==> src/rtl/seq_muldiv_unit.sv <==
// seq_muldiv_unit: 32-cycle radix-2 unsigned multiply/divide unit with register-file writeback.
module seq_muldiv_unit #(
  parameter int WIDTH = 32
) (
  input  logic             clk,
  input  logic             reset,
  input  logic             start,
  input  logic [1:0]       op,
  input  logic [WIDTH-1:0] operand_a,
  input  logic [WIDTH-1:0] operand_b,
  input  logic [4:0]       dest_register,
  output logic             busy,
  output logic             done,
  output logic             reg_write,
  output logic [4:0]       write_register,
  output logic [WIDTH-1:0] write_data,
  output logic             div_by_zero
);
  localparam logic [1:0] S_IDLE = 2'd0, S_RUN = 2'd1, S_DONE = 2'd2;
  logic [1:0]       r_state;
  logic [4:0]       r_cnt;
  logic [1:0]       r_op;
  logic [4:0]       r_dest;
  logic [WIDTH-1:0] r_x, r_y, r_acc;
  logic             w_div, w_ge;
  logic [WIDTH:0]   w_rem_sh, w_diff;
  logic [WIDTH-1:0] w_x_nxt, w_y_nxt, w_acc_nxt, w_res;
  // r_x: multiplicand (mul) or dividend shifting into quotient (div); r_acc: product or remainder
  assign w_div     = r_op == 2'b01 || r_op == 2'b10;
  assign w_rem_sh  = {r_acc, r_x[WIDTH-1]};
  assign w_diff    = w_rem_sh - {1'b0, r_y};
  assign w_ge      = !w_diff[WIDTH];
  assign w_acc_nxt = w_div ? (w_ge ? w_diff[WIDTH-1:0] : w_rem_sh[WIDTH-1:0])
                           : r_acc + (r_y[0] ? r_x : '0);
  assign w_x_nxt   = w_div ? {r_x[WIDTH-2:0], w_ge} : r_x << 1;
  assign w_y_nxt   = w_div ? r_y : r_y >> 1;
  assign w_res     = r_op == 2'b01 ? w_x_nxt : w_acc_nxt;
  assign busy      = r_state == S_RUN;
  assign done      = r_state == S_DONE;
  always_ff @(posedge clk) begin
    if (reset) begin
      r_state        <= S_IDLE;
      r_cnt          <= '0;
      r_op           <= '0;
      r_dest         <= '0;
      r_x            <= '0;
      r_y            <= '0;
      r_acc          <= '0;
      reg_write      <= 1'b0;
      write_register <= '0;
      write_data     <= '0;
      div_by_zero    <= 1'b0;
    end else begin
      reg_write      <= 1'b0;
      write_register <= '0;
      write_data     <= '0;
      div_by_zero    <= 1'b0;
      if (r_state == S_IDLE && start) begin
        r_state <= S_RUN;
        r_cnt   <= '0;
        r_op    <= op;
        r_dest  <= dest_register;
        r_x     <= operand_a;
        r_y     <= operand_b;
        r_acc   <= '0;
      end else if (r_state == S_RUN) begin
        r_x   <= w_x_nxt;
        r_y   <= w_y_nxt;
        r_acc <= w_acc_nxt;
        r_cnt <= r_cnt + 5'd1;
        if (r_cnt == 5'd31) begin
          r_state        <= S_DONE;
          reg_write      <= r_dest != 5'd0;
          write_register <= r_dest;
          write_data     <= w_res;
          div_by_zero    <= w_div && r_y == '0;
        end
      end else if (r_state == S_DONE) begin
        r_state <= S_IDLE;
      end
    end
  end
endmodule

==> config.mk <==
export PLATFORM = ihp-sg13g2
export DESIGN_NAME = seq_muldiv_unit
export DESIGN_NICKNAME = d
export VERILOG_FILES = /design/src/rtl/seq_muldiv_unit.sv
export SDC_FILE = /design/constraint.sdc
export NUM_CORES = 1
export LEC_CHECK = 0
export ABC_AREA = 1
export BUFFER_PORTS_ARGS = -buffer_cell sg13g2_buf_4
export CORE_MARGIN = 24
export CORE_UTILIZATION = 61
export CTS_CLUSTER_DIAMETER = 50
export DETAILED_ROUTE_END_ITERATION = 6
export GPL_ROUTABILITY_DRIVEN = 0
export GPL_TIMING_DRIVEN = 0
export PLACE_DENSITY = 0.94
export SYNTH_ARGS = -nofsm -noshare
export SYNTH_HDL_FRONTEND = slang
export SYNTH_SLANG_ARGS = --single-unit
==> constraint.sdc <==
create_clock -name clk -period 4.15 [get_ports clk]
set_input_delay 0.2075 -clock clk [delete_from_list [all_inputs] [get_ports clk]]
set_output_delay 0.2075 -clock clk [all_outputs]
set_load 0.02 [all_outputs]
==> results of run 1 <==
[synthesized netlist by cell type]
cell           number  area share, %
inv_4               4           0.22
nand3b_1            8           0.52
nor3_2              2           0.17
nand2_2            53            3.0
inv_2               6           0.22
buf_8              46            5.6
nand2b_2            2           0.15
buf_1              35            1.3
nor2_1            176            6.5
xnor2_1            27            2.0
nor2b_2             1          0.065
nand4_1             6           0.33
inv_1             144            4.0
buf_4               4           0.30
o21ai_1           178            8.3
nand3_1            91            4.2
a221oi_1            1          0.074
dfrbpq_1          149             37
and3_1              1          0.065
and2_1              3           0.14
nor2b_1            26            1.2
dlygate4sd2_1       2           0.15
nor2_2             38            2.1
nand2b_1           33            1.5
buf_2               1          0.046
a22oi_1            10           0.56
nand2_1           169            6.3
a21oi_1           210            9.8
buf_16              1           0.23
nor3_1             66            3.1
tiehi               1          0.037
xor2_1              3           0.22
a21oi_2             1          0.074
nor4_1              4           0.22
[worst max-delay path, delay by kind of cell (launching register included)]
family	cells	cell delay, ns
buffers and inverters	8	0.76
DFF	1	0.23
and+or+nand+nor	37	2.87
[layer usage]
metal | vias up | track usage, % | share of wire, %
Metal5 | - | 0.0540 | 0.79
Metal4 | 59 | 2.90 | 15
Metal3 | 1114 | 21.8 | 42
Metal2 | 5452 | 33.7 | 43
Metal1 | 5730 | - | -
[stage by stage]
stage               setup WS (ns)  instance area [µm²]  setup TNS [ns]
floorplan                    1.23                20600               0
global placement            0.766                22200               0
detailed placement         -0.167                22800           -2.82
CTS                        0.0285                24400               0
global route               -0.157                24500           -5.30
finish                      0.115                24500               0
[final cells by class]
class                   instances  share of cell area (%)
inverters                     154                    3.56
tie cells                     149                    4.42
flip-flops and latches        149                    29.8
repair buffers                195                    9.32
clock inverters                11                   0.245
clock buffers                  49                    6.14
plain buffers                  89                    6.05
multi-input cells            1109                    40.4
[timing repair]
action                                  in CTS  in global routing
pin swaps                                    0                  3
gates resized for setup                      5                 15
setup buffers                                0                  5
cloned                                       0                  0
endpoints found under the setup margin      30                 61
[cells by family after synthesis]
logic type,synth area share [%]
compound gates,18.7
xor+xnor,2.23
buf+inv,12.0
flops,37.4
other cells,0.0372
simple gates,29.6
[state kept, by name, summed over array words and instances, names as in the netlist]
name / flops
div_by_zero: 1
r_acc: 32
r_cnt: 5
r_dest: 5
r_op: 2
r_state: 2
r_x: 32
r_y: 32
reg_write: 1
write_data: 32
write_register: 5
[path summary, 6_finish.rpt]
| check | end | slack [ns] | cells past startpoint |
|---|---|---|---|
| hold / removal | r_op[1] | 0.02 | 3 |
| setup reg to reg | write_data[20] | 0.12 | 45 |
| setup / recovery | write_data[20] | 0.12 | 45 |
| hold reg to reg | write_register[0] | 0.28 | 2 |
[power by group through the flow]
stage          clock network, mW  registers [mW]  logic, mW
2_1_floorplan                  0            2.11      0.715
5_1_grt                     1.75            2.12       1.17
4_1_cts                     1.68            2.12       1.04
3_3_place_gp                   0            2.13      0.926
6_report                    1.69            2.12       1.10
3_5_place_dp                   0            2.13       1.01
==> impl_results.md, run 1 <==
- Yosys cell types: 34
- CTS root buf: buf_8
- DR WL/cell: between 20 and 30 µm
- Max Root-Sink Buffers: 3
- Critical Path Start: r_acc[1]
- Grt ovf: 0
- Metal4 Wirelength: around 8.4 mm
- Clock Skew: roughly 0.010 ns
- Register area: between 7000 and 8000 µm²
- Vias/cell: between 6 and 7
- Most frequent CP cell: nand2_2
- Synth Cell Area: roughly 20000 µm²
- Rel. slew slack: 84.3%
- Pwr dens: 201 nW/µm²
- Worst hold-check path type: in2reg
- # IOs: around 120
- Max stage delay on crit path: 0.23 ns
- Fmax: 0.248 GHz
- Largest net degree at the start of global routing: 17
- Crit path kind: reg2reg
- Worst-margin pin slew: slightly below 0.4 ns
- Antenna violations before repair: 0
- Multi-input gate area: between 9000 and 10000 µm²
- Share of post-route cells with drive strength above 1: between 15 and 20%
- Critical path launch point type: flip-flop
- Internal: 3.63 mW
- Final Non-Filler Cells: 1905
- H-tree depth: 5
- TAP cells: 0
- Syn Inst Count: about 1500
- Die area: ~50000 µm²
- Maxcap violations: 0
- First-pass GRT wire length: between 80 and 90 mm
- Switching share of power: between 20% and 30%
- Most frequent cells in the layout: 208 x a21oi_1, 178 x o21ai_1, 175 x nor2_1, 169 x nand2_1, 155 x inv_1
- Critical Path Slowest Stage Cell: dfrbpq_2
- Routed wl Metal3: 23.5 mm
- IR drop worst, VDD: 4.97 mV
- Die width: 227 µm
- Yosys reg bits: 149
- Setup crit end kind: flip-flop
- Cell row count: 46
- Outcome: finished, violations left
- Register area share after synthesis: 37.4%
- Core area: just over 30000 µm²
- Syn Area/Cell: 13.0 µm²
- Initial Utilization: between 60% and 70%
- Final antenna-violating net count: 0
- Combinational group share of total power: around 23%
- Final hold violation count: 0
- Min Tclk post-route: just over 4 ns
- Vias in the first global route: 11400
- Cell total after placement: 1840
- DRC Markers: 0
- Final wirelength: roughly 56 mm
- Synth warn: 1
- GRT Overall Usage: between 10% and 20%
- Leak Pwr: ~630 nW
- Clock power share: between 30% and 40%
- Critical path data required time: 4.39 ns
- Crit Path Max Fanout: 8
- Hpwl dp: between 40 and 50 mm
- Net switching power: around 1.3 mW
- WHS: approximately 0.021 ns
- Hold Startpoint: op[1]
- Fin crit share: 97.2%
- Arr. time, crit path: ~4.3 ns
- Final Setup Violations: 0
- P&R area growth vs syn: 25.4%
- 1st-iter DRT viols: about 1300
- Reg power frac: around 43%
- Max-fanout violation count: 1
- DR vias: about 12000
- Wl on Metal2: about 24 mm
- Layout fillers: 1230
- Drt pass-1 iters: 5
- Slew Limit Fails: 0
- CTS tree: done
- Final Core Density: 78.9%
- Chip height: roughly 230 µm
- Final net count: about 2000
- Violations in the final reports: max-fanout violations
- Reg clk slew, reported paths: approximately 0.03 ns
- Reg2reg start: r_acc[1]
- CTS Hold Bufs: 0
- Pwr Total: between 4 and 5 mW
- # diodes: 0
- PortBufs: around 110
- Clock sink count: 149
- Commonest non-fill, non-tap cell in the layout: a21oi_1
- TritonCTS Buffers: between 40 and 50
- Worst skew pair latency: between 0.3 and 0.4 ns
Note: power is estimated with default switching activity, not from simulation.
==> inputs of run 2 (changes only) <==
--- a/config.mk
+++ b/config.mk
@@ -5,10 +5,9 @@
 export SDC_FILE = /design/constraint.sdc
 export NUM_CORES = 1
 export LEC_CHECK = 0
-export ABC_AREA = 1
 export BUFFER_PORTS_ARGS = -buffer_cell sg13g2_buf_4
-export CORE_MARGIN = 24
-export CORE_UTILIZATION = 61
+export CORE_UTILIZATION = 62
+export CTS_BUF_LIST = sg13g2_buf_4 sg13g2_buf_8 sg13g2_buf_16
 export CTS_CLUSTER_DIAMETER = 50
 export DETAILED_ROUTE_END_ITERATION = 6
 export GPL_ROUTABILITY_DRIVEN = 0
==> impl_results.md, run 2 <==
- Most frequent CP cell: buf_1 (was nand2_2)
- Vias in the first global route: 14200 (was 11400)
- TritonCTS Buffers: 49 (unchanged)
- Drt pass-1 iters: 5 (unchanged)
- Buf/Inv on CP: 16 (was 8)
- P&R area growth vs syn: 22.9% (was 25.4%)
- H-tree depth: 5 (unchanged)
- RSZ-0062 raised after global routing: no
- CTS root buf: buf_8 (unchanged)
- Most frequent cells after synthesis: 298 x nand2_1, 201 x o21ai_1, 191 x nor2_1 (was 210 x a21oi_1, 178 x o21ai_1, 176 x nor2_1)
- Die width: 228 µm (was 227 µm)
- Register area share after synthesis: 31.5% (was 37.4%)
- Core area: 36500 µm² (was 31000 µm²)
- DRC Markers: 0 (unchanged)
- Pwr dens: 164 nW/µm² (was 201 nW/µm²)
- Wl on Metal2: 28.3 mm (was 24.1 mm)
- Violations in the final reports: max-fanout violations (unchanged)
- # IOs: 115 (unchanged)
- Top cell type's share of synthesized area: 31.5% (was 37.4%)
- Commonest non-fill, non-tap cell in the layout: nand2_1 (was a21oi_1)
- Leak Pwr: 706 nW (was 626 nW)
- Share of post-route cells with drive strength above 1: 10.9% (was 17.6%)
- IR drop worst, VDD: 3.70 mV (was 4.97 mV)
- Worst skew pair latency: 0.38 ns (was 0.37 ns)
- Max stage delay on crit path: 0.26 ns (was 0.23 ns)
- CTS tree: done (unchanged)
- WHS: 0.0712 ns (was 0.0211 ns)
- Max Root-Sink Buffers: 3 (unchanged)
- Max-fanout violation count: 1 (unchanged)
- Worst-margin pin slew: 0.452 ns (was 0.394 ns)
- Chip height: 228 µm (was 227 µm)
- Antenna violations before repair: 0 (unchanged)
- Maxcap violations: 0 (unchanged)
- Metal4 Wirelength: 10.6 mm (was 8.42 mm)
- Critical path launch point type: flip-flop (unchanged)
- Critical path cell sequence: buf_8 -> buf_1 -> buf_8 -> buf_1 -> buf_4 -> buf_1 -> buf_2 -> buf_1 -> buf_4 -> buf_1 -> buf_1 -> buf_1 -> buf_1 -> buf_2 -> buf_1 -> buf_2 -> nand2_1 -> xnor2_1 -> o21ai_1 -> o21ai_1
- Syn Area/Cell: 12.4 µm² (was 13.0 µm²)
- Die area: 52100 µm² (was 51500 µm²)
- Dpl cell area: 26800 µm² (was 22800 µm²)
- # Post-CTS Setup Buffers: 0 (unchanged)
- Critical path data required time: 4.34 ns (was 4.39 ns)
- Final Non-Filler Cells: 2316 (was 1905)
- Setup crit end kind: flip-flop (unchanged)
- Crit path kind: reg2reg (unchanged)
- Grt ovf: 0 (unchanged)
- Worst hold-check path type: in2reg (unchanged)
- Count leader, synth: nand2_1 (was a21oi_1)
- PortBufs: 112 (was 113)
- DR WL/cell: 29.8 µm (was 29.6 µm)
- Final hold violation count: 0 (unchanged)
- Reg2Reg Depth: 20 (was 45)
- DR vias: 15400 (was 12400)
- Syn Inst Count: 1863 (was 1502)
- Arr. time, crit path: 4.19 ns (was 4.28 ns)
- Clock Skew: 0.0164 ns (was 0.0101 ns)
- Layout fillers: 1541 (was 1230)
- Hold Crit Depth: 3 (unchanged)
- Routed wl Metal3: 28.9 mm (was 23.5 mm)
- Hpwl dp: 53.1 mm (was 44.0 mm)
- GRT Overall Usage: 17.3% (was 14.2%)
- Post-synth top area cell: dfrbpq_1 (unchanged)
- Initial Utilization: 63.6% (was 62.9%)
- Outcome: finished, violations left (unchanged)
- Final antenna-violating net count: 0 (unchanged)
- Vias/cell: 6.65 (was 6.49)
- 1st-iter DRT viols: 1871 (was 1301)
- Critical Path Slowest Stage Cell: buf_1 (was dfrbpq_2)
- Synth Cell Area: 23200 µm² (was 19500 µm²)
- Synth warn: 1 (unchanged)
- Fin crit share: 96.6% (was 97.2%)
- TAP cells: 0 (unchanged)
- Yosys reg bits: 149 (unchanged)
- Yosys cell types: 38 (was 34)
- Largest net degree at the start of global routing: 17 (unchanged)
- Main synth FF type: dfrbpq_1 (unchanged)
- Final setup TNS: 0 ns (unchanged)
- Slew Limit Fails: 0 (unchanged)
- Cell row count: 50 (was 46)
- Cell total after placement: 2247 (was 1840)
- Final wirelength: 69.0 mm (was 56.5 mm)
- Final net count: 2381 (was 1970)
- Clock sink count: 149 (unchanged)
- Crit path max-delay family: buffers and inverters (was simple AND/OR/NAND/NOR gates)
- Reg clk slew, reported paths: 0.03 ns (about the same)
- # diodes: 0 (unchanged)
- Largest cells by area after synthesis: dfrbpq_1 31%, nand2_1 9.3%, o21ai_1 7.9%, nor2_1 6.0%, a21oi_1 5.7% (was dfrbpq_1 37%, a21oi_1 9.8%, o21ai_1 8.3%, nor2_1 6.5%, nand2_1 6.3%)
- Final instance area: 28500 µm² (was 24500 µm²)
- Fmax: 0.250 GHz (was 0.248 GHz)
- Crit Path Max Fanout: 8 (unchanged)
- First-pass GRT wire length: 103 mm (was 83.3 mm)
- Final Setup Violations: 0 (unchanged)
- Min Tclk post-route: 4.01 ns (was 4.03 ns)
- Final Core Density: 78.1% (was 78.9%)
- Crit. path cell count: 20 (was 45)
- Rel. slew slack: 82.0% (was 84.3%)
- Most frequent cells in the layout: 298 x nand2_1, 283 x buf_1, 201 x o21ai_1, 191 x nor2_1 (was 208 x a21oi_1, 178 x o21ai_1, 175 x nor2_1, 169 x nand2_1, 155 x inv_1)
-- run 2: changes by cell type in the layout (fill, tap and decap cells not counted), moves of 36 or more --
cell | previous run | this run
a21oi_1 | 208 | 145
nand2_1 | 169 | 298
buf_8 | 80 | 43
a221oi_1 | 1 | 55
nor2_2 | 39 | 3
xnor2_1 | 27 | 77
buf_2 | 2 | 41
nand2_2 | 53 | 0
buf_1 | 111 | 283
inv_1 | 155 | 81
-- run 2: area by class of cell --
cell class	count	area (µm²)	area share (%)
multi-input cells	1404	13300	46.6
flip-flops and latches	149	7300	25.6
repair buffers	245	2670	9.36
plain buffers	236	2200	7.74
clock buffers	49	1500	5.28
tie cells	149	1080	3.80
inverters	73	403	1.41
clock inverters	11	59.9	0.210
-- run 2: path summary, 6_finish.rpt --
path                                    from  slack (ns)                end
worst max-delay path                  r_y[0]        0.14          r_acc[27]
worst min-delay path            operand_a[5]        0.07             r_x[5]
worst min register to register     r_dest[3]        0.29  write_register[3]
worst max register to register        r_y[0]        0.14          r_acc[27]
-- run 2: logic make-up after synthesis --
kind of cell | Yosys count | synth area share (%)
and+or+nand+nor | 833 | 30.0
muxes | 10 | 0.783
xor gates and xnor gates | 107 | 6.70
DFF | 149 | 31.5
buffers and inverters | 309 | 11.2
AOI/OAI and AO/OA | 454 | 19.7
other | 1 | 0.0313
-- run 2: metal layers --
metal   track usage [%]  vias up  part of all wire, %
Metal1                -     7103                    -
Metal2             39.6     6719                   41
Metal3             26.5     1429                   42
Metal4             4.40      139                   15
Metal5            0.505        -                  1.7
-- run 2: stage by stage --
stage / power, mW / setup WS, ns
final: 4.68 / 0.143
after global routing: 4.81 / 0.0840
after CTS: 4.64 / 0.178
after detailed placement: 2.93 / 0.171
after global placement: 2.85 / 1.08
after floorplan: 2.65 / 1.43
-- run 2: power by group --
part,switching [mW],total (mW),internal (mW)
clock,0.555,1.71,1.15
sequential,0.0168,2.05,2.03
combinational,0.592,0.926,0.334
total,1.16,4.68,3.52
-- run 2: tightest hold or removal path, delay by kind of cell --
| family | cells | cell delay, ns |
|---|---|---|
| buffers and inverters | 1 | 0.06 |
| AO/OA/AOI/OAI | 2 | 0.15 |
-- run 2: timing repair --
action,CTS,global route
hold buffers,7,1
resized for setup,0,2
endpoints found under the setup margin,0,7
endpoints found under the hold margin,7,1
==> inputs of run 3 (changes only) <==
--- a/config.mk
+++ b/config.mk
@@ -5,8 +5,9 @@
 export SDC_FILE = /design/constraint.sdc
 export NUM_CORES = 1
 export LEC_CHECK = 0
+export ABC_AREA = 1
 export BUFFER_PORTS_ARGS = -buffer_cell sg13g2_buf_4
-export CORE_UTILIZATION = 62
+export CORE_UTILIZATION = 61
 export CTS_BUF_LIST = sg13g2_buf_4 sg13g2_buf_8 sg13g2_buf_16
 export CTS_CLUSTER_DIAMETER = 50
 export DETAILED_ROUTE_END_ITERATION = 6
==> impl_results.md, run 3 (synthesis results as in run 1) <==
- Outcome: finished, violations left (unchanged)
- Violations in the final reports: max-fanout violations (unchanged)
- DR WL/cell: 28.7 µm (was 29.8 µm)
- Layout fillers: 1232 (was 1541)
- Clock sink count: 149 (unchanged)
- Largest net degree at the start of global routing: 17 (unchanged)
- IR drop worst, VDD: 10.4 mV (was 3.70 mV)
- Die width: 214 µm (was 228 µm)
- Clock power share: 34.4% (was 36.5%)
- 1st-iter DRT viols: 1230 (was 1871)
- Max stage delay on crit path: 0.20 ns (was 0.26 ns)
- Antenna violations before repair: 0 (unchanged)
- Final antenna-violating net count: 0 (unchanged)
- Fin crit share: 95.1% (was 96.6%)
- # IOs: 115 (unchanged)
- Maxcap violations: 0 (unchanged)
- Critical path launch point type: flip-flop (unchanged)
- TritonCTS Buffers: 49 (unchanged)
- Arr. time, crit path: 4.20 ns (was 4.19 ns)
- Final hold violation count: 0 (unchanged)
- Slew Limit Fails: 0 (unchanged)
- Critical path data required time: 4.40 ns (was 4.34 ns)
- Share of post-route cells with drive strength above 1: 17.4% (was 10.9%)
- Rel. slew slack: 85.4% (was 82.0%)
- Wl on Metal2: 23.4 mm (was 28.3 mm)
- Reg clk slew, reported paths: 0.03 ns (about the same)
- Vias in the first global route: 11400 (was 14200)
- Fmax: 0.254 GHz (was 0.250 GHz)
- Final setup TNS: 0 ns (unchanged)
- Hold Startpoint: operand_a[20] (was operand_a[5])
- Leak Pwr: 624 nW (was 706 nW)
- Metal4 Wirelength: 8.11 mm (was 10.6 mm)
- Initial Utilization: 62.9% (was 63.6%)
- Most frequent cells in the layout: 208 x a21oi_1, 178 x o21ai_1, 175 x nor2_1, 169 x nand2_1, 155 x inv_1 (was 298 x nand2_1, 283 x buf_1, 201 x o21ai_1, 191 x nor2_1)
- Crit path kind: reg2reg (unchanged)
- Final Core Density: 78.8% (was 78.1%)
- Final Non-Filler Cells: 1905 (was 2316)
- Cell total after placement: 1840 (was 2247)
- Core area: 31000 µm² (was 36500 µm²)
- First-pass GRT wire length: 81.7 mm (was 103 mm)
- TAP cells: 0 (unchanged)
- Worst skew pair latency: 0.38 ns (about the same)
- Max Root-Sink Buffers: 3 (unchanged)
- CTS root buf: buf_8 (unchanged)
- Switching share of power: 25.7% (was 24.8%)
- Worst setup margin: 0.205 ns (was 0.143 ns)
- Worst-margin pin slew: 0.367 ns (was 0.452 ns)
- Final Setup Violations: 0 (unchanged)
- Chip height: 214 µm (was 228 µm)
- Min Tclk post-route: 3.94 ns (was 4.01 ns)
- Cell row count: 46 (was 50)
- Setup slack, reg-to-reg: 0.21 ns (was 0.14 ns)
- DR vias: 12200 (was 15400)
- Hold Path Sink: r_x[20] (was r_x[5])
- Most frequent CP cell: nand2_2 (was buf_1)
- H-tree depth: 5 (unchanged)
- Grt ovf: 0 (unchanged)
- Hold Crit Depth: 3 (unchanged)
- Hpwl dp: 42.8 mm (was 53.1 mm)
- Reg2reg start: r_y[0] (unchanged)
- Reg2Reg Depth: 45 (was 20)
- Final wirelength: 54.7 mm (was 69.0 mm)
- Pwr dens: 200 nW/µm² (was 164 nW/µm²)
- Commonest non-fill, non-tap cell in the layout: a21oi_1 (was nand2_1)
- Combinational group share of total power: 22.2% (was 19.8%)
- Net switching power: 1.26 mW (was 1.16 mW)
- Drt pass-1 iters: 5 (unchanged)
- Max-fanout violation count: 1 (unchanged)
- GRT Overall Usage: 15.8% (was 17.3%)
- # diodes: 0 (unchanged)
- WHS: 0.0422 ns (was 0.0712 ns)
- Vias/cell: 6.41 (was 6.65)
- Setup crit end kind: flip-flop (unchanged)
- Die area: 45800 µm² (was 52100 µm²)
- Reg power frac: 43.4% (was 43.8%)
- Critical Path Slowest Stage Cell: dfrbpq_1 (was buf_1)
- CTS tree: done (unchanged)
- Crit Path Max Fanout: 8 (unchanged)
- RR Endpoint: write_data[10] (was r_acc[27])
- PortBufs: 113 (was 112)
- P&R area growth vs syn: 25.3% (was 22.9%)
- Clock Skew: 0.00974 ns (was 0.0164 ns)
- Worst hold-check path type: in2reg (unchanged)
- Routed wl Metal3: 22.5 mm (was 28.9 mm)
- Placement Setup Slack: -0.126 ns (was 0.171 ns)
- Final net count: 1970 (was 2381)
- DRC Markers: 0 (unchanged)
- Internal: 3.63 mW (was 3.52 mW)
## run 3: repair_timing
action                                  in CTS  in global routing
pin swaps                                    0                  1
setup buffers                                0                  4
hold buffers                                 1                  0
gates resized for setup                      3                 12
endpoints found under the setup margin      30                 59
endpoints found under the hold margin        1                  0
## run 3: critical path, delay by kind of cell (launching register included)
family | cells | cell delay [ns]
AOI/OAI and AO/OA | 1 | 0.08
buffers and inverters | 7 | 0.77
DFF | 1 | 0.20
and+or+nand+nor | 37 | 2.77
## run 3: area by class of cell
type | count | area (µm²) | share of cell area (%)
multi-input combinational | 1109 | 9890 | 40.4
clock buffer | 49 | 1500 | 6.15
inverter | 154 | 871 | 3.56
timing repair buffer | 195 | 2280 | 9.31
buffer | 89 | 1480 | 6.05
tie | 149 | 1080 | 4.42
sequential | 149 | 7300 | 29.9
clock inverter | 11 | 59.9 | 0.245
## run 3: layer usage
metal | up-vias | share of wire, % | track usage [%]
Metal5 | - | 1.3 | 0.339
Metal4 | 55 | 15 | 3.39
Metal2 | 5331 | 43 | 37.9
Metal3 | 1100 | 41 | 23.5
Metal1 | 5731 | - | -
## run 3: how the worst max path moves through the flow
stage / startpoint / end / slack [ns] / depth (start not counted)
floorplan: r_y[0] / write_data[22] / 1.23 / 43
global placement: r_y[0] / write_data[28] / 0.78 / 43
detailed placement: r_acc[0] / write_data[28] / -0.13 / 46
CTS: r_x[31] / write_data[28] / 0.05 / 46
global route: r_y[0] / write_data[20] / -0.05 / 45
finish: r_y[0] / write_data[10] / 0.21 / 45
## run 3: through the flow
| stage | area (µm²) | power, mW |
|---|---|---|
| after floorplan | 20600 | 2.83 |
| after global placement | 22200 | 3.05 |
| after detailed placement | 22800 | 3.14 |
| after CTS | 24400 | 4.82 |
| after global routing | 24500 | 5.04 |
| final | 24500 | 4.88 |
## run 3: power by group through the flow
stage          registers [mW]  logic (mW)  clock network, mW
5_1_grt                  2.13        1.16               1.75
3_3_place_gp             2.13       0.926                  0
2_1_floorplan            2.11       0.715                  0
3_5_place_dp             2.13        1.01                  0
4_1_cts                  2.12        1.03               1.68
6_report                 2.12        1.09               1.68
